This design was run with a modified .lib file in place of the original IHP SG13G2 PDK's. Gate delays, capacitances and power were changed (see the excerpt below), so these are not the results of the original IHP SG13G2. The PDK's .lef, .gds and wire RC files are unchanged.

### src/rtl/regfile_wr_arbiter.sv
// regfile_wr_arbiter
//   Shares one integer register-file write port between EX-stage writeback and
//   load-return data from the LSQ. EX has priority; LSQ returns are buffered in
//   a small FIFO and drained in free slots. A starvation guard forces a FIFO
//   drain (stalling EX) once the non-empty FIFO has been denied STARVE_LIMIT
//   enabled cycles in a row.
//
// Ports
//   clk_i, resetb_i, clk_en_i        : clock, sync active-low reset, clock enable
//   exs_wr_i/addr_i/data_i           : EX writeback request
//   exs_stall_o                      : EX write not taken this cycle, EX holds
//   lsq_valid_i/addr_i/data_i        : load return
//   lsq_ready_o                      : FIFO can accept a load return
//   rf_wr_o/addr_o/data_o            : registered register-file write port
//   pend_cnt_o                       : registered FIFO occupancy
module regfile_wr_arbiter #(
  parameter int unsigned XLEN         = 32,
  parameter int unsigned FIFO_DEPTH   = 2,
  parameter int unsigned STARVE_LIMIT = 4
) (
  input  logic                          clk_i,
  input  logic                          resetb_i,
  input  logic                          clk_en_i,
  input  logic                          exs_wr_i,
  input  logic [4:0]                    exs_addr_i,
  input  logic [XLEN-1:0]               exs_data_i,
  output logic                          exs_stall_o,
  input  logic                          lsq_valid_i,
  output logic                          lsq_ready_o,
  input  logic [4:0]                    lsq_addr_i,
  input  logic [XLEN-1:0]               lsq_data_i,
  output logic                          rf_wr_o,
  output logic [4:0]                    rf_addr_o,
  output logic [XLEN-1:0]               rf_data_o,
  output logic [$clog2(FIFO_DEPTH):0]   pend_cnt_o
);

  localparam int unsigned PtrW = $clog2(FIFO_DEPTH);
  localparam int unsigned CntW = PtrW + 1;
  localparam int unsigned StW  = $clog2(STARVE_LIMIT + 1);

  logic [PtrW-1:0] rd_ptr_q, rd_ptr_d, wr_ptr_q, wr_ptr_d;
  logic [CntW-1:0] cnt_q, cnt_d;
  logic [StW-1:0]  starve_q, starve_d;
  logic [4:0]      mem_addr_q [FIFO_DEPTH];
  logic [4:0]      mem_addr_d [FIFO_DEPTH];
  logic [XLEN-1:0] mem_data_q [FIFO_DEPTH];
  logic [XLEN-1:0] mem_data_d [FIFO_DEPTH];
  logic            rf_wr_q, rf_wr_d;
  logic [4:0]      rf_addr_q, rf_addr_d;
  logic [XLEN-1:0] rf_data_q, rf_data_d;

  logic            active, fifo_empty, fifo_full, starve_hit;
  logic            push, grant_fifo, grant_ex;
  logic [4:0]      head_addr;
  logic [XLEN-1:0] head_data;

  assign active     = clk_en_i & resetb_i;
  assign fifo_empty = (cnt_q == '0);
  assign fifo_full  = (cnt_q == CntW'(FIFO_DEPTH));
  assign starve_hit = (starve_q == StW'(STARVE_LIMIT));
  assign head_addr  = mem_addr_q[rd_ptr_q];
  assign head_data  = mem_data_q[rd_ptr_q];

  // Ready looks only at registered occupancy: a same-cycle pop never frees a slot.
  assign lsq_ready_o = ~fifo_full & active;
  assign push        = lsq_valid_i & lsq_ready_o;

  always_comb begin
    grant_fifo  = 1'b0;
    grant_ex    = 1'b0;
    exs_stall_o = 1'b0;
    if (active) begin
      if (starve_hit && !fifo_empty) begin
        grant_fifo  = 1'b1;
        exs_stall_o = exs_wr_i;
      end else if (exs_wr_i) begin
        grant_ex = 1'b1;
      end else if (!fifo_empty) begin
        grant_fifo = 1'b1;
      end
    end
  end

  // FIFO storage and pointers; pointers wrap naturally as depth is a power of 2.
  always_comb begin
    mem_addr_d = mem_addr_q;
    mem_data_d = mem_data_q;
    wr_ptr_d   = wr_ptr_q;
    rd_ptr_d   = rd_ptr_q;
    cnt_d      = cnt_q;
    if (push) begin
      mem_addr_d[wr_ptr_q] = lsq_addr_i;
      mem_data_d[wr_ptr_q] = lsq_data_i;
      wr_ptr_d             = wr_ptr_q + PtrW'(1);
    end
    if (grant_fifo) begin
      rd_ptr_d = rd_ptr_q + PtrW'(1);
    end
    unique case ({push, grant_fifo})
      2'b10:   cnt_d = cnt_q + CntW'(1);
      2'b01:   cnt_d = cnt_q - CntW'(1);
      default: cnt_d = cnt_q;
    endcase
  end

  // Starve counter counts consecutive enabled cycles the non-empty FIFO is denied.
  always_comb begin
    starve_d = starve_q;
    if (active) begin
      if (fifo_empty || grant_fifo) begin
        starve_d = '0;
      end else if (!starve_hit) begin
        starve_d = starve_q + StW'(1);
      end
    end
  end

  // Output register: x0 writes are consumed but never assert the enable.
  always_comb begin
    rf_wr_d   = rf_wr_q;
    rf_addr_d = rf_addr_q;
    rf_data_d = rf_data_q;
    if (grant_fifo) begin
      rf_wr_d   = (head_addr != 5'd0);
      rf_addr_d = head_addr;
      rf_data_d = head_data;
    end else if (grant_ex) begin
      rf_wr_d   = (exs_addr_i != 5'd0);
      rf_addr_d = exs_addr_i;
      rf_data_d = exs_data_i;
    end else if (active) begin
      rf_wr_d = 1'b0;
    end
  end

  always_ff @(posedge clk_i) begin
    if (!resetb_i) begin
      rd_ptr_q  <= '0;
      wr_ptr_q  <= '0;
      cnt_q     <= '0;
      starve_q  <= '0;
      rf_wr_q   <= 1'b0;
      rf_addr_q <= '0;
      rf_data_q <= '0;
      for (int i = 0; i < FIFO_DEPTH; i++) begin
        mem_addr_q[i] <= '0;
        mem_data_q[i] <= '0;
      end
    end else begin
      rd_ptr_q   <= rd_ptr_d;
      wr_ptr_q   <= wr_ptr_d;
      cnt_q      <= cnt_d;
      starve_q   <= starve_d;
      rf_wr_q    <= rf_wr_d;
      rf_addr_q  <= rf_addr_d;
      rf_data_q  <= rf_data_d;
      mem_addr_q <= mem_addr_d;
      mem_data_q <= mem_data_d;
    end
  end

  assign rf_wr_o    = rf_wr_q;
  assign rf_addr_o  = rf_addr_q;
  assign rf_data_o  = rf_data_q;
  assign pend_cnt_o = cnt_q;

endmodule

### config.mk
export PLATFORM = ihp-sg13g2
export DESIGN_NAME = regfile_wr_arbiter
export DESIGN_NICKNAME = d
export VERILOG_FILES = /design/src/rtl/regfile_wr_arbiter.sv
export SDC_FILE = /design/constraint.sdc
export NUM_CORES = 1
export LEC_CHECK = 0
export ABC_AREA = 1
export CORE_UTILIZATION = 60
export CTS_BUF_LIST = sg13g2_buf_2 sg13g2_buf_4 sg13g2_buf_8
export CTS_CLUSTER_DIAMETER = 50
export CTS_CLUSTER_SIZE = 6
export DETAILED_ROUTE_END_ITERATION = 16
export DONT_BUFFER_PORTS = 1
export LIB_FILES = /design/modified/sg13g2_stdcell_typ_1p20V_25C.lib
export PLACE_DENSITY = 0.79
export SLEW_MARGIN = 0
export SYNTH_ARGS = -nofsm -noshare
export SYNTH_HDL_FRONTEND = slang
export SYNTH_SLANG_ARGS = --single-unit
### constraint.sdc
create_clock -name clk_i -period 1.8 [get_ports clk_i]
set_input_delay 0.18 -clock clk_i [delete_from_list [all_inputs] [get_ports clk_i]]
set_output_delay 0.18 -clock clk_i [all_outputs]
set_load 0.05 [all_outputs]
### ihp-sg13g2_excerpts/config.mk
# From ihp-sg13g2/config.mk (excerpt)
# A value set with ?= is a default, which the design's own settings replace.
export DONT_USE_CELLS += \
sg13g2_lgcp_1 \
sg13g2_sighold \
sg13g2_slgcp_1 \
sg13g2_dfrbp_2
export IO_PLACER_V ?= Metal2
export IO_PLACER_H ?= Metal3
export MIN_ROUTING_LAYER    ?= Metal2
export MAX_ROUTING_LAYER    ?= Metal5
### ihp-sg13g2_excerpts/tech.lef
# From ihp-sg13g2/lef/sg13g2_tech.lef (excerpt)
LAYER Metal2
  TYPE ROUTING ;
  DIRECTION VERTICAL ;
  PITCH 0.48 ;
  WIDTH 0.20 ;
END Metal2
LAYER Metal3
  TYPE ROUTING ;
  DIRECTION HORIZONTAL ;
  PITCH 0.42 ;
  WIDTH 0.20 ;
END Metal3
LAYER Metal4
  TYPE ROUTING ;
  DIRECTION VERTICAL ;
  PITCH 0.48 ;
  WIDTH 0.20 ;
END Metal4
LAYER Metal5
  TYPE ROUTING ;
  DIRECTION HORIZONTAL ;
  PITCH 0.42 ;
  WIDTH 0.20 ;
END Metal5
# From ihp-sg13g2/lef/sg13g2_stdcell.lef (excerpt)
SITE CoreSite
  CLASS CORE ;
  SIZE 0.48 BY 3.78 ;
END CoreSite
### ihp-sg13g2_excerpts/setRC.tcl
# From ihp-sg13g2/setRC.tcl (excerpt)
# kohm/um and pF/um, for estimates until the routed wires are extracted.
set_layer_rc -layer Metal2 -resistance 2.53519E-03 -capacitance 1.69121E-04
set_layer_rc -layer Metal3 -resistance 1.54329E-03 -capacitance 1.82832E-04
set_layer_rc -layer Metal4 -resistance 6.31424E-04 -capacitance 1.66454E-04
set_layer_rc -layer Metal5 -resistance 6.84051E-04 -capacitance 8.57431E-05
set_wire_rc -signal -resistance 2.07259E-03 -capacitance 1.73072E-04
set_wire_rc -clock -resistance 2.48603E-03 -capacitance 1.44812E-04
### ihp-sg13g2_excerpts/modified/cells.lib
/* modified .lib (not the original values) */
/* An excerpt, not the whole library; the values are the modified ones that the flow read. Cells:
   for some kinds of gate, the type with the most instances after synthesis (run 1). Some cells of
   the worst setup path after layout (run 1) are included. Some of that path's arcs have their delay
   table, with only the index points near the path's slews and loads. Further tables are examples,
   with their first few index points only. Everything else is left out. */
/* /design/modified/sg13g2_stdcell_typ_1p20V_25C.lib (modified) */
library (sg13g2_stdcell_typ_1p20V_25C) {
  delay_model : table_lookup;
  capacitive_load_unit (1,pf);
  leakage_power_unit : "1pW";
  time_unit : "1ns";
  voltage_unit : "1V";
  input_threshold_pct_fall : 50;
  input_threshold_pct_rise : 50;
  nom_voltage : 1.2;
  output_threshold_pct_fall : 50;
  output_threshold_pct_rise : 50;
  slew_lower_threshold_pct_fall : 20;
  slew_lower_threshold_pct_rise : 20;
  slew_upper_threshold_pct_fall : 80;
  slew_upper_threshold_pct_rise : 80;
  power_lut_template (POWER_7x7ds1) {
    variable_1 : input_transition_time;
    variable_2 : total_output_net_capacitance;
  }
  lu_table_template (TIMING_DELAY_7x7ds1) {
    variable_1 : input_net_transition;
    variable_2 : total_output_net_capacitance;
  }
  power_lut_template (passive_POWER_7x1ds1) {
    variable_1 : input_transition_time;
  }
  cell (sg13g2_a21oi_1) {
    area : 9.072;
    cell_leakage_power : 167.136;
    pin (Y) {
      direction : "output";
      function : "!((A1*A2)+B1)";
      max_capacitance : 0.3;
      timing () {
        related_pin : "A1";
        timing_sense : negative_unate;
        timing_type : combinational;
        cell_rise (TIMING_DELAY_7x7ds1) {
          index_1 ("0.0186, 0.0966");
          index_2 ("0.001, 0.0234, 0.039");
          values ( \
            "0.0497248, 0.189425, 0.28486", \
            "0.0770067, 0.223832, 0.319716" \
          );
        }
      }
      internal_power () {
        related_pin : "B1";
        rise_power (POWER_7x7ds1) {
          index_1 ("0.0186, 0.0966");
          index_2 ("0.001, 0.0234");
          values ( \
            "0.00211659, 0.00253889", \
            "0.00206049, 0.00230401" \
          );
        }
      }
    }
    pin (A1) {
      direction : "input";
      capacitance : 0.00286322;
    }
    pin (A2) {
      direction : "input";
      capacitance : 0.00289702;
    }
    pin (B1) {
      direction : "input";
      capacitance : 0.00273438;
    }
  }
  cell (sg13g2_buf_2) {
    area : 9.072;
    cell_leakage_power : 301.365;
    pin (X) {
      direction : "output";
      function : "A";
      max_capacitance : 0.6;
    }
    pin (A) {
      direction : "input";
      capacitance : 0.00254068;
    }
  }
  cell (sg13g2_buf_8) {
    area : 23.5872;
    pin (X) {
      direction : "output";
      function : "A";
      max_capacitance : 2.4;
      timing () {
        related_pin : "A";
        timing_sense : positive_unate;
        timing_type : combinational;
        cell_rise (TIMING_DELAY_7x7ds1) {
          index_1 ("0.0186, 0.0966, 0.174");
          index_2 ("0.001, 0.1872");
          values ( \
            "0.1123, 0.258709", \
            "0.188294, 0.337067", \
            "0.237735, 0.390455" \
          );
        }
      }
    }
    pin (A) {
      direction : "input";
      capacitance : 0.00830881;
    }
  }
  cell (sg13g2_dfrbpq_1) {
    area : 48.9888;
    cell_leakage_power : 1061.87;
    pin (Q) {
      direction : "output";
      function : "IQ";
      max_capacitance : 0.3;
      timing () {
        related_pin : "CLK";
        timing_sense : non_unate;
        timing_type : rising_edge;
        cell_rise (TIMING_DELAY_7x7ds1) {
          index_1 ("0.0186, 0.0966");
          index_2 ("0.0234, 0.039, 0.0648");
          values ( \
            "0.281376, 0.336387, 0.427662", \
            "0.329822, 0.38498, 0.4758" \
          );
        }
      }
    }
    pin (CLK) {
      direction : "input";
      capacitance : 0.00254811;
      internal_power () {
        rise_power (passive_POWER_7x1ds1) {
          index_1 ("0.0186, 0.0966");
          values ( \
            "0.00839557, 0.00810198" \
          );
        }
      }
    }
    pin (D) {
      direction : "input";
      capacitance : 0.00130605;
    }
    pin (RESET_B) {
      direction : "input";
      capacitance : 0.00467973;
    }
    ff (IQ,IQN) {
      clear : "RESET_B'";
      clocked_on : "CLK";
      next_state : "D";
    }
  }
  cell (sg13g2_inv_1) {
    area : 5.4432;
    cell_leakage_power : 86.9444;
    pin (Y) {
      direction : "output";
      function : "!(A)";
      max_capacitance : 0.3;
      timing () {
        related_pin : "A";
        timing_sense : negative_unate;
        timing_type : combinational;
        cell_rise (TIMING_DELAY_7x7ds1) {
          index_1 ("0.0186, 0.0966");
          index_2 ("0.001, 0.0234");
          values ( \
            "0.0230325, 0.0950845", \
            "0.0446134, 0.142664" \
          );
        }
      }
    }
    pin (A) {
      direction : "input";
      capacitance : 0.00278143;
    }
  }
  cell (sg13g2_nand2_1) {
    area : 7.2576;
    cell_leakage_power : 196.614;
    pin (Y) {
      direction : "output";
      function : "!(A*B)";
      max_capacitance : 0.3;
    }
    pin (A) {
      direction : "input";
      capacitance : 0.00253962;
    }
    pin (B) {
      direction : "input";
      capacitance : 0.00262075;
    }
  }
  cell (sg13g2_nand3_1) {
    area : 9.072;
    pin (Y) {
      direction : "output";
      function : "!(A*B*C)";
      max_capacitance : 0.3;
      timing () {
        related_pin : "C";
        timing_sense : negative_unate;
        timing_type : combinational;
        cell_fall (TIMING_DELAY_7x7ds1) {
          index_1 ("0.0186, 0.0966, 0.174, 0.3294");
          index_2 ("0.001, 0.0234");
          values ( \
            "0.0645807, 0.21754", \
            "0.093669, 0.252852", \
            "0.112875, 0.282707", \
            "0.139271, 0.333835" \
          );
        }
      }
    }
    pin (A) {
      direction : "input";
      capacitance : 0.0025342;
    }
    pin (B) {
      direction : "input";
      capacitance : 0.00264835;
    }
    pin (C) {
      direction : "input";
      capacitance : 0.00262167;
    }
  }
  cell (sg13g2_nor2_1) {
    area : 7.2576;
    cell_leakage_power : 150.921;
    pin (Y) {
      direction : "output";
      function : "!(A+B)";
      max_capacitance : 0.3;
    }
    pin (A) {
      direction : "input";
      capacitance : 0.00361841;
    }
    pin (B) {
      direction : "input";
      capacitance : 0.00347368;
    }
  }
  cell (sg13g2_nor2_2) {
    area : 10.8864;
    pin (Y) {
      direction : "output";
      function : "!(A+B)";
      max_capacitance : 0.3;
      timing () {
        related_pin : "B";
        timing_sense : negative_unate;
        timing_type : combinational;
        cell_rise (TIMING_DELAY_7x7ds1) {
          index_1 ("0.0966, 0.174");
          index_2 ("0.001, 0.0234");
          values ( \
            "0.071703, 0.185206", \
            "0.0863829, 0.224642" \
          );
        }
      }
    }
    pin (A) {
      direction : "input";
      capacitance : 0.00690595;
    }
    pin (B) {
      direction : "input";
      capacitance : 0.00666914;
    }
  }
  cell (sg13g2_o21ai_1) {
    area : 9.072;
    cell_leakage_power : 206.423;
    pin (Y) {
      direction : "output";
      function : "!((A1+A2)*B1)";
      max_capacitance : 0.3;
      timing () {
        related_pin : "A1";
        timing_sense : negative_unate;
        timing_type : combinational;
        cell_rise (TIMING_DELAY_7x7ds1) {
          index_1 ("0.0186, 0.0966");
          index_2 ("0.001, 0.0234, 0.039");
          values ( \
            "0.0755309, 0.252699, 0.374012", \
            "0.107744, 0.289316, 0.410949" \
          );
        }
      }
      internal_power () {
        related_pin : "B1";
        rise_power (POWER_7x7ds1) {
          index_1 ("0.0186, 0.0966, 0.174");
          index_2 ("0.001, 0.0234");
          values ( \
            "0.00105295, 0.00137225", \
            "0.00095759, 0.0012255", \
            "0.00104978, 0.00113556" \
          );
        }
      }
    }
    pin (A1) {
      direction : "input";
      capacitance : 0.00404586;
    }
    pin (A2) {
      direction : "input";
      capacitance : 0.00400872;
    }
    pin (B1) {
      direction : "input";
      capacitance : 0.00385156;
    }
  }
  cell (sg13g2_tiehi) {
    area : 7.2576;
    cell_leakage_power : 165.488;
    pin (L_HI) {
      direction : "output";
      function : "1";
    }
  }
  cell (sg13g2_xnor2_1) {
    area : 14.5152;
    cell_leakage_power : 299.941;
    pin (Y) {
      direction : "output";
      function : "!(A^B)";
      max_capacitance : 0.3;
      timing () {
        related_pin : "A";
        timing_sense : non_unate;
        timing_type : combinational;
        cell_rise (TIMING_DELAY_7x7ds1) {
          index_1 ("0.0186, 0.0966");
          index_2 ("0.001, 0.0234, 0.039");
          values ( \
            "0.0652753, 0.223698, 0.331616", \
            "0.0983254, 0.2623, 0.370655" \
          );
        }
      }
    }
    pin (A) {
      direction : "input";
      capacitance : 0.00489096;
    }
    pin (B) {
      direction : "input";
      capacitance : 0.00442683;
    }
  }
}
# results with the modified .lib
Use of the excerpt's cells after synthesis (run 1)

Cells by type:

| library cell     | number | area (um^2) |
|---|---|---|
| o21ai_1          | 152    | 1,378.9 |
| a21oi_1          | 140    | 1,270.1 |
| dfrbpq_1         | 119    | 5,829.7 |
| nand2_1          | 84     | 609.6 |
| inv_1            | 82     | 446.3 |
| buf_2            | 20     | 181.4 |
| nand3_1          | 13     | 117.9 |
| nor2_1           | 7      | 50.8 |
| buf_8            | 5      | 117.9 |
| xnor2_1          | 1      | 14.5 |
| tiehi            | 1      | 7.3 |
| other types (12) | 66     | 711.2 |
| all cells        | 690    | 10,735.8 |

Cell delays on the worst setup path of the routed design (run 1)

With extracted wires. A load is pins plus wire; the timer also models wire resistance, so a delay can differ from the table's value at that load.

Kind: reg-to-output
Launch clock arrival: 0.9592 ns

Arc by arc:

| library cell | timing arc | transitions  | input wire delay (ns) | input slew (ns) | fanout | load (pF) | cell delay (ns) |
|---|---|---|---|---|---|---|---|
| dfrbpq_1     | CLK -> Q   | rise -> rise | 0.0000                | 0.0713          | 4      | 0.0276    | 0.3284 |
| nand3_1      | C -> Y     | rise -> fall | 0.0008                | 0.1495          | 2      | 0.0115    | 0.1851 |
| nor2_2       | B -> Y     | fall -> rise | 0.0001                | 0.1378          | 1      | 0.0112    | 0.1374 |
| buf_8        | A -> X     | rise -> rise | 0.0001                | 0.1117          | 1      | 0.0519    | 0.2385 |

Data arrival time: 1.8503 ns
Data required time: 1.6200 ns
Setup slack: -0.2303 ns

# results with the modified .lib
==> metrics.md, run 1 <==
| Metric | Value |
|---|---|
| Placed inst area | 11700 sq um |
| YS warnings | 1 |
| Seq/Total Area, Yosys | 0.543 |
| Metal2 Wirelength | 14.2 mm |
| # H-tree levels | 5 |
| Distinct cell type count after synthesis | 23 |
| Worst setup EP type | primary output |
| Slew Limit Fails | 0 |
| Num CTS Buffers | 49 |
| Drt drc | 0 |
| First-pass GRT wire length | 36.7 mm |
| Net count, final | 1061 |
| Routed WL per cell | 25.1 microns |
| Slowest cell delay on critical path | 0.33 ns |
| Status | finished with violations |
| Total GRT Usage | 0.112 |
| Clock Skew | 0.0155 ns |
| Worst Hold Class | in -> reg |
| Metal4 WL post-DR | 1.57 mm |
| Max-cap violations | 0 |
| Clock-pin slew on the worst setup and hold paths | 0.07 ns |
| Post-layout min period | 2.03 ns |
| Number of fill cells in the layout | 603 |
| Routed wire length | 24.9 mm |
| Final period util | 1.13 |
| Fin area | 14900 sq um |
| CTS Sinks | 119 |
| Largest net degree at the start of global routing | 110 |
| Die Area | 28500 sq um |
| CP startpoint kind | flip-flop |
| Clock Path Buffers | 3 |
| Crit-path max FO | 4 |
| Setup violators final | 24 |
| Initial DRC count | 399 |
| Leak | 0.665 uW |
| Max-fanout violation count | 1 |
| Number of buffers added on ports | 0 |
| Mapped Cells | 690 |
| Max-slew headroom | 0.845 |
| # diodes | 0 |
| Tapcell Cnt | 0 |
| Via-to-Cell Ratio | 5.83 |
| Detailed Place HPWL | 15.7 mm |
| Initial core utilization | 0.608 |
| Gr ovfl total | 0 |
| WS Path Type | reg -> out |
| Total power | 5630 uW |
| Worst Tran Pin Value | 0.388 ns |
| TritonRoute pass-1 iters | 4 |
| Share of post-route cells with drive strength above 1 | 0.134 |
| Failing checks | hold timing, fanout limit, setup timing |
| Commonest non-fill, non-tap cells in the layout | 152 x o21ai_1, 139 x a21oi_1, 119 x tiehi, 115 x dfrbpq_1, 89 x inv_1 |
| Num rows | 35 |
| Pwr Density | 379 nW/um^2 |
| Post-layout worst setup margin | -0.230 ns |
| WP data required | 1.62 ns |
| GPL Wtd Cong | 0.509 |
| Arr. time, crit path | 1.85 ns |
| CTS root buf | buf_4 |
| WL Metal3 | 9.05 mm |
| Die height | 169 microns |
| Synthesis-to-finish area growth | 38.5% |
| CTS tree | built |
| Maximum clock rate | 0.493 GHz |
| VDD IR-drop max | 12200 uV |
| Number of I/O pins | 121 |
| Final hold vios | 114 |
| Unrepaired setup endpoints after global routing | true |
| Most common cell after layout, fill and taps aside | o21ai_1 |
| Core region area | 17700 sq um |
| CP cell instances | nand3_1 -> nor2_2 -> buf_8 |
| Die Wd | 169 microns |
| Number of global-route vias before repair | 5415 |
| Clock latency on the worst-skew pair | 0.97 ns |
| Critical path's slowest cell | dfrbpq_1 |
| Cell area after synthesis | 10700 sq um |
| Via count | 5766 |
| Worst hold slack | -0.679 ns |
| Yosys reg bits | 119 |
| Post-route ant nets | 0 |
| Avg Inst Size Synth | 15.6 sq um |
| Initial antenna violation count | 0 |
==> path summary, 6_finish.rpt <==
path,from,end,slack (ns),cells after the start
min reg2reg,mem_data_q[9],mem_data_q[9],0.36,2
min,resetb_i,mem_data_q[51],-0.68,2
max reg2reg,starve_q[1],rf_addr_o[1],-0.14,8
max,starve_q[2],exs_stall_o,-0.23,3
==> cells in the mapped netlist <==
| cell type | n | area, sq um |
|---|---|---|
| buf_8 | 5 | 118 |
| nand3_1 | 13 | 118 |
| buf_2 | 20 | 181 |
| nand4_1 | 3 | 32.7 |
| buf_16 | 1 | 45.4 |
| inv_1 | 82 | 446 |
| nand2_1 | 84 | 610 |
| nand3b_1 | 1 | 12.7 |
| tiehi | 1 | 7.26 |
| a21oi_1 | 140 | 1270 |
| nor2_1 | 7 | 50.8 |
| xor2_1 | 1 | 14.5 |
| dfrbpq_1 | 119 | 5830 |
| a21oi_2 | 2 | 29.0 |
| nand2b_2 | 1 | 14.5 |
| xnor2_1 | 1 | 14.5 |
| buf_1 | 16 | 116 |
| inv_2 | 3 | 21.8 |
| nand2b_1 | 19 | 172 |
| nand2_2 | 5 | 54.4 |
| o21ai_1 | 152 | 1380 |
| nor3_1 | 1 | 9.07 |
| buf_4 | 13 | 189 |
==> metal layers <==
layer | track usage | share of wire | up-vias
Metal1 | - | - | 2862
Metal2 | 0.320 | 0.57 | 2673
Metal3 | 0.145 | 0.36 | 231
Metal4 | 0.00641 | 0.063 | 0
Metal5 | 0 | 0 | -
==> critical path: cells and delay by family (launching register included) <==
family / cells / cell delay (ns)
buf+inv: 1 / 0.24
flops: 1 / 0.33
simple gates: 2 / 0.33
==> repair_timing <==
item | 4_1_cts | 5_1_grt
setup endpoints to repair | 4 | 53
pin swaps | 5 | 7
hold buffers | 72 | 7
gates resized for setup | 23 | 76
setup buffers | 13 | 18
endpoints found under the hold margin | 119 | 117
==> cell type report <==
type                    count  area, sq um  share of cell area
inverters                  85          483              0.0325
clock buffers              49          856              0.0576
multi-input cells         430         3800               0.256
tie cells                 119          864              0.0581
repair buffers            178         2970               0.200
clock inverters             9         49.0             0.00330
flip-flops and latches    119         5840               0.393
==> cells by family after synthesis <==
| logic type | count (synthesis) | synth area share |
|---|---|---|
| AOI/OAI and AO/OA | 294 | 0.249 |
| buffers and inverters | 140 | 0.104 |
| and+or+nand+nor | 134 | 0.100 |
| DFF | 119 | 0.543 |
| xor gates and xnor gates | 2 | 0.00270 |
| other | 1 | 0.000676 |
==> where the power goes <==
group | switching (uW) | total (uW) | internal [uW]
registers | 288 | 3210 | 2920
logic | 512 | 836 | 324
clock network | 791 | 1580 | 793
total | 1590 | 5630 | 4040
==> flip-flops by register name (all words and copies together), names as in the netlist <==
name and flops:
mem_data_q 64, starve_q 3, mem_addr_q 10, rf_addr_o 5
wr_ptr_q 1, rf_data_o 32, rd_ptr_q 1, rf_wr_o 1
pend_cnt_o 2
==> stage by stage <==
step	cells	TNS, ns	utilization	setup WS [ns]
final	989	-1.10	0.842	-0.230
after detailed placement	824	0	0.665	0.0571
after CTS	967	-0.391	0.795	-0.255
after global placement	824	0	0.665	0.161
after floorplan	808	0	-	0.00522
after global routing	989	-7.19	0.842	-0.389
(Power assumes the default switching activity.)
==> inputs of run 2 (changes only) <==
==> constraint.sdc (replaced) <==
create_clock -name clk_i -period 1.8 [get_ports clk_i]
set_input_delay 0.18 -clock clk_i [delete_from_list [all_inputs] [get_ports clk_i]]
set_output_delay 0.18 -clock clk_i [all_outputs]
set_load 0.005 [all_outputs]
# results with the modified .lib
==> metrics.md, run 2 (synthesis results as in run 1) <==
| Metric | Value |
|---|---|
| R2R Path Start | pend_cnt_o[0] |
| Critical path's slowest cell | dfrbpq_2 |
| Post-route ant nets | 0 (unchanged) |
| Drt drc | 0 (unchanged) |
| Commonest non-fill, non-tap cells in the layout | 152 x o21ai_1, 140 x a21oi_1, 119 x tiehi, 117 x dfrbpq_1, 89 x inv_1 |
| Die height | 169 microns (unchanged) |
| Max-cap violations | 0 (unchanged) |
| Count of placed standard cells including taps | 817 (-0.85%) |
| Final hold vios | 114 (unchanged) |
| Final Util | 0.833 (-0.00894) |
| R2R Path End | mem_data_q[20] |
| Number of global-route vias before repair | 5505 (+1.7%) |
| Sw frac | 0.251 (-0.0314) |
| Hold path endpoint | mem_data_q[60] |
| Number of buffers added on ports | 0 (unchanged) |
| VDD IR-drop max | 5180 uV (-58%) |
| Max-slew headroom | 0.843 (-0.00168) |
| Crit-path max FO | 2 (-2) |
| Die Area | 28500 sq um (unchanged) |
| Tapcell Cnt | 0 (unchanged) |
| CTS Sinks | 119 (unchanged) |
| Num CTS Buffers | 49 (unchanged) |
| Initial antenna violation count | 0 (unchanged) |
| Worst Hold Class | in -> reg |
| Unrepaired setup endpoints after global routing | true |
| Int Power | 4020 uW (-0.45%) |
| Max-fanout violation count | 1 (unchanged) |
| Clock latency on the worst-skew pair | 0.97 ns (about the same) |
| CTS root buf | buf_4 |
| # H-tree levels | 5 (unchanged) |
| Leak | 0.698 uW (+5.0%) |
| Initial core utilization | 0.608 (unchanged) |
| Setup TNS | -3.92 ns (-2.82 ns) |
| Post-route insts no fill | 983 (-0.61%) |
| Most common cell after layout, fill and taps aside | o21ai_1 |
| Share of post-route cells with drive strength above 1 | 0.124 (-0.0104) |
| Clock share of power | 0.292 (+0.011) |
| Reg2reg path depth | 10 (+2) |
| Hold Path Origin | resetb_i |
| Max reg flops | 64 (unchanged) |
| Post-layout min period | 2.03 ns (-0.00377 ns) |
| Total GRT Usage | 0.110 (-0.00227) |
| Post-place setup slack | -0.102 ns (-0.159 ns) |
| Clock Skew | 0.0154 ns (-0.0000474 ns) |
| Final period util | 1.13 (-0.00209) |
| Worst hold slack | -0.687 ns (-0.00806 ns) |
| Sw power | 1350 uW (-15%) |
| Synthesis-to-finish area growth | 37.0% |
| Number of fill cells in the layout | 592 (-1.8%) |
| # diodes | 0 (unchanged) |
| Detailed Place HPWL | 16.0 mm (+1.8%) |
| Clock-pin slew on the worst setup and hold paths | 0.08 ns (about the same) |
| Combinational Power Share | 0.147 (-0.002) |
| Failing checks | hold timing, fanout limit, setup timing |
| Number of I/O pins | 121 (unchanged) |
| Via-to-Cell Ratio | 5.86 (+0.54%) |
| Slowest cell delay on critical path | 0.27 ns (-0.06 ns) |
| Arr. time, crit path | 1.85 ns (about the same) |
| Flop2flop setup slack | -0.14 ns (about the same) |
| First-pass GRT wire length | 36.4 mm (-1.0%) |
| Post-layout worst setup margin | -0.227 ns (+0.00377 ns) |
| Setup violators final | 57 (+140%) |
| Routed WL per cell | 24.9 microns (-1.0%) |
| Maximum clock rate | 0.493 GHz (+0.19%) |
| Initial DRC count | 409 (+2.5%) |
| WP data required | 1.62 ns (about the same) |
| CP cell instances | inv_2 -> nand2_2 -> buf_2 -> nand3_1 -> nor2_2 |
| CTS tree | built |
| Net count, final | 1055 (-0.57%) |
| Reg with most FFs | mem_data_q |
| Worst Tran Pin Value | 0.392 ns (+0.00421 ns) |
| CP startpoint kind | flip-flop |
| GPL Wtd Cong | 0.501 (-1.4%) |
| Via count | 5762 (-0.069%) |
| Num rows | 35 (unchanged) |
| Worst setup EP type | primary output |
| Clock Path Buffers | 3 (unchanged) |
| TritonRoute pass-1 iters | 4 (unchanged) |
| Hold path cells | 2 (unchanged) |
| Largest net degree at the start of global routing | 110 (unchanged) |
| Core region area | 17700 sq um (unchanged) |
| Flop pwr share | 0.562 (-0.008) |
| Status | finished with violations |
| Gr ovfl total | 0 (unchanged) |
| Pwr Density | 365 nW/um^2 (-3.6%) |
| Slew Limit Fails | 0 (unchanged) |
| WS Path Type | reg -> out |
| Die Wd | 169 microns (unchanged) |
| Routed wire length | 24.5 mm (-1.6%) |
run 2: cell count changes in the layout (fill, tap and decap cells not counted), moves of 2 or more:
cell      before  now
buf_4         36   34
buf_8         47   43
inv_4          3    0
inv_2          2    5
dfrbpq_2       4    2
dfrbpq_1     115  117
run 2: how the worst max path moves through the flow:
stage                   from              to  cells past startpoint
3_5_place_dp        resetb_i    rf_addr_o[1]                      9
6_report       pend_cnt_o[0]     exs_stall_o                      5
3_3_place_gp        resetb_i  mem_data_q[21]                      9
2_1_floorplan       resetb_i  mem_data_q[55]                     11
4_1_cts        pend_cnt_o[0]     exs_stall_o                      5
5_1_grt        pend_cnt_o[0]     exs_stall_o                      5
run 2: power by group through the flow:
stage	sequential (uW)	combinational [uW]	clock, uW
floorplan	3040	418	0
global placement	3070	541	0
detailed placement	3080	573	0
CTS	3020	665	1570
global route	3030	872	1720
finish	3020	788	1570
run 2: area by class of cell:
type,count,area (sq um),share of cell area
clock buffers,49,856,0.0582
clock inverters,9,49.0,0.00333
inverters,85,472,0.0321
multi-input cells,430,3790,0.258
flip-flops and latches,119,5830,0.397
tie cells,119,864,0.0587
repair buffers,172,2840,0.193
run 2: per-stage QoR:
step | instance area [sq um] | power [uW]
6_report | 14700 | 5370
5_1_grt | 14700 | 5620
4_1_cts | 14000 | 5250
3_5_place_dp | 11800 | 3650
3_3_place_gp | 11800 | 3610
2_1_floorplan | 11600 | 3460
run 2: metal layers:
metal	vias to the layer above	wire length, microns	track usage
Metal1	2851	-	-
Metal2	2691	13600	0.299
Metal3	217	9530	0.152
Metal4	3	1310	0.00785
Metal5	-	16	0
run 2: critical path, delay by kind of cell, from the launching register on:
kind	cells	cell delay, ns
buf+inv	2	0.21
simple gates	3	0.39
flops	1	0.27
run 2: what timing repair did:
action                                  4_1_cts  5_1_grt
cloned                                        0        0
pin swaps                                     3        2
endpoints found under the setup margin       15       86
setup buffers                                 4       27
resized for setup                            12       47
hold buffers                                 71        8
hold endpoints to repair                    119      114
==> inputs of run 3 (changes only) <==
--- a/config.mk
+++ b/config.mk
@@ -6,6 +6,7 @@
 export NUM_CORES = 1
 export LEC_CHECK = 0
 export ABC_AREA = 1
+export CORE_ASPECT_RATIO = 2
 export CORE_UTILIZATION = 60
 export CTS_BUF_LIST = sg13g2_buf_2 sg13g2_buf_4 sg13g2_buf_8
 export CTS_CLUSTER_DIAMETER = 50
@@ -14,6 +15,7 @@
 export DONT_BUFFER_PORTS = 1
 export LIB_FILES = /design/modified/sg13g2_stdcell_typ_1p20V_25C.lib
 export PLACE_DENSITY = 0.79
+export SKIP_CTS_REPAIR_TIMING = 1
 export SLEW_MARGIN = 0
 export SYNTH_ARGS = -nofsm -noshare
 export SYNTH_HDL_FRONTEND = slang
# results with the modified .lib
==> metrics.md, run 3 (synthesis results as in run 1) <==
| Metric | Value |
|---|---|
| Hold Path Origin | resetb_i |
| Num CTS Buffers | 49 (unchanged) |
| Failing checks | hold timing, fanout limit, setup timing |
| Tapcell Cnt | 0 (unchanged) |
| Die Area | 29000 sq um (+2.0%) |
| Number of global-route vias before repair | 5051 (-8.2%) |
| Placed inst area | 11900 sq um (+0.40%) |
| TritonRoute pass-1 iters | 5 (+1) |
| Number of fill cells in the layout | 614 (+3.7%) |
| Area occupied by multi-input gates | 3780 sq um (-0.19%) |
| Reg with most FFs | mem_data_q |
| Max reg flops | 64 (unchanged) |
| WS Path Type | reg -> reg |
| Worst Hold Class | in -> reg |
| Crit-path max FO | 4 (+2) |
| Routed WL per cell | 25.3 microns (+1.5%) |
| Metal4 WL post-DR | 1.62 mm (+23%) |
| Total power | 5820 uW (+8.4%) |
| Post-layout min period | 1.92 ns (-0.109 ns) |
| Worst setup EP type | flip-flop |
| Die Wd | 130 microns (-23%) |
| Synthesis-to-finish area growth | 34.9% |
| Post-route ant nets | 0 (unchanged) |
| Total GRT Usage | 0.106 (-0.00456) |
| Initial DRC count | 394 (-3.7%) |
| Unrepaired setup endpoints after global routing | true |
| Routed wire length | 24.2 mm (-0.91%) |
| Net count, final | 1032 (-2.2%) |
| Setup TNS | -0.118 ns (+3.80 ns) |
| Num rows | 49 (+40%) |
| First-pass GRT wire length | 34.3 mm (-5.7%) |
| Most common cell after layout, fill and taps aside | o21ai_1 |
| Gr ovfl total | 0 (unchanged) |
| Drt drc | 0 (unchanged) |
| Core region area | 17400 sq um (-1.3%) |
| Commonest non-fill, non-tap cells in the layout | 152 x o21ai_1, 140 x a21oi_1, 119 x dfrbpq_1, 119 x tiehi, 91 x inv_1 |
| VDD IR-drop max | 5450 uV (+5.1%) |
| Slew Limit Fails | 0 (unchanged) |
| Share of post-route cells with drive strength above 1 | 0.110 (-0.0137) |
| Count of placed standard cells including taps | 818 (+0.12%) |
| Hold path cells | 2 (unchanged) |
| Post-route insts no fill | 960 (-2.3%) |
| Largest net degree at the start of global routing | 110 (unchanged) |
| # H-tree levels | 5 (unchanged) |
| Reg2reg path depth | 6 (-4) |
| CTS root buf | buf_8 |
| Maximum clock rate | 0.521 GHz (+5.7%) |
| WP data required | 2.34 ns (+0.72 ns) |
| CTS Sinks | 119 (unchanged) |
| Crit path from | pend_cnt_o[0] |
| Metal2 Wirelength | 13.5 mm (-0.82%) |
| Status | finished with violations |
| R2R Path Start | pend_cnt_o[0] |
| Detailed Place HPWL | 16.6 mm (+4.3%) |
| Clock-pin slew on the worst setup and hold paths | 0.05 ns (-0.03 ns) |
| WL Metal3 | 9.13 mm (-4.2%) |
| Initial antenna violation count | 0 (unchanged) |
| Number of buffers added on ports | 0 (unchanged) |
| Via-to-Cell Ratio | 5.90 (+0.64%) |
| Final hold vios | 116 (+1.8%) |
| Pwr Density | 402 nW/um^2 (+10%) |
| Max-cap violations | 0 (unchanged) |
| Initial core utilization | 0.616 (+0.00798) |
| Post-layout worst setup margin | -0.118 ns (+0.109 ns) |
| CTS tree | built |
| Clock Skew | 0.0182 ns (+0.00275 ns) |
| Leak | 0.692 uW (-0.95%) |
| Number of I/O pins | 121 (unchanged) |
| Worst Tran Pin Value | 0.332 ns (-0.0601 ns) |
| Clock latency on the worst-skew pair | 0.70 ns (-0.27 ns) |
| Max-slew headroom | 0.867 (+0.0240) |
| GPL Wtd Cong | 0.551 (+9.9%) |
| Worst hold slack | -0.394 ns (+0.292 ns) |
| Clock Path Buffers | 3 (unchanged) |
| Die height | 224 microns (+33%) |
| CP startpoint kind | flip-flop |
| Max-fanout violation count | 1 (unchanged) |
| # diodes | 0 (unchanged) |
| Final period util | 1.07 (-0.0605) |
| Arr. time, crit path | 2.45 ns (+0.60 ns) |
| Register area | 5830 sq um (about the same) |
| Setup violators final | 1 (-98%) |
| Fin area | 14500 sq um (-1.6%) |
| Via count | 5663 (-1.7%) |
-- run 3: power by group --
group	switching (uW)	internal [uW]
logic	457	258
registers	97.9	2940
clock network	907	1160
total	1460	4360
-- run 3: path summary, 6_finish.rpt --
path / to / slack (ns)
worst max-delay path: rf_wr_o / -0.12
worst min-delay path: mem_data_q[38] / -0.39
worst max register to register: rf_wr_o / -0.12
worst min register to register: mem_data_q[0] / 0.36
-- run 3: layer usage --
layer,track usage,vias up,share of wire
Metal3,0.145,237,0.38
Metal4,0.00815,0,0.067
Metal1,-,2802,-
Metal5,0,-,0
Metal2,0.281,2624,0.56
-- run 3: cell type report --
cell class / instances / share of cell area
clock inverter: 9 / 0.00338
inverter: 85 / 0.0326
sequential: 119 / 0.403
tie: 119 / 0.0596
clock buffer: 49 / 0.0798
timing repair buffer: 149 / 0.161
multi-input combinational: 430 / 0.261
-- run 3: through the flow --
| step | worst slack (ns) | util |
|---|---|---|
| floorplan | 0.306 | - |
| global placement | 0.0661 | 0.680 |
| detailed placement | -0.134 | 0.681 |
| CTS | -0.128 | 0.750 |
| global route | -0.159 | 0.831 |
| finish | -0.118 | 0.831 |
-- run 3: critical path: stages (launching register included) --
cell           delay (ns)
dfrbpq_1             0.23
inv_1                0.08
nand2_1              0.16
nand3_1              0.12
nand4_1              0.18
dlygate4sd3_1        0.90
nand3_1              0.07
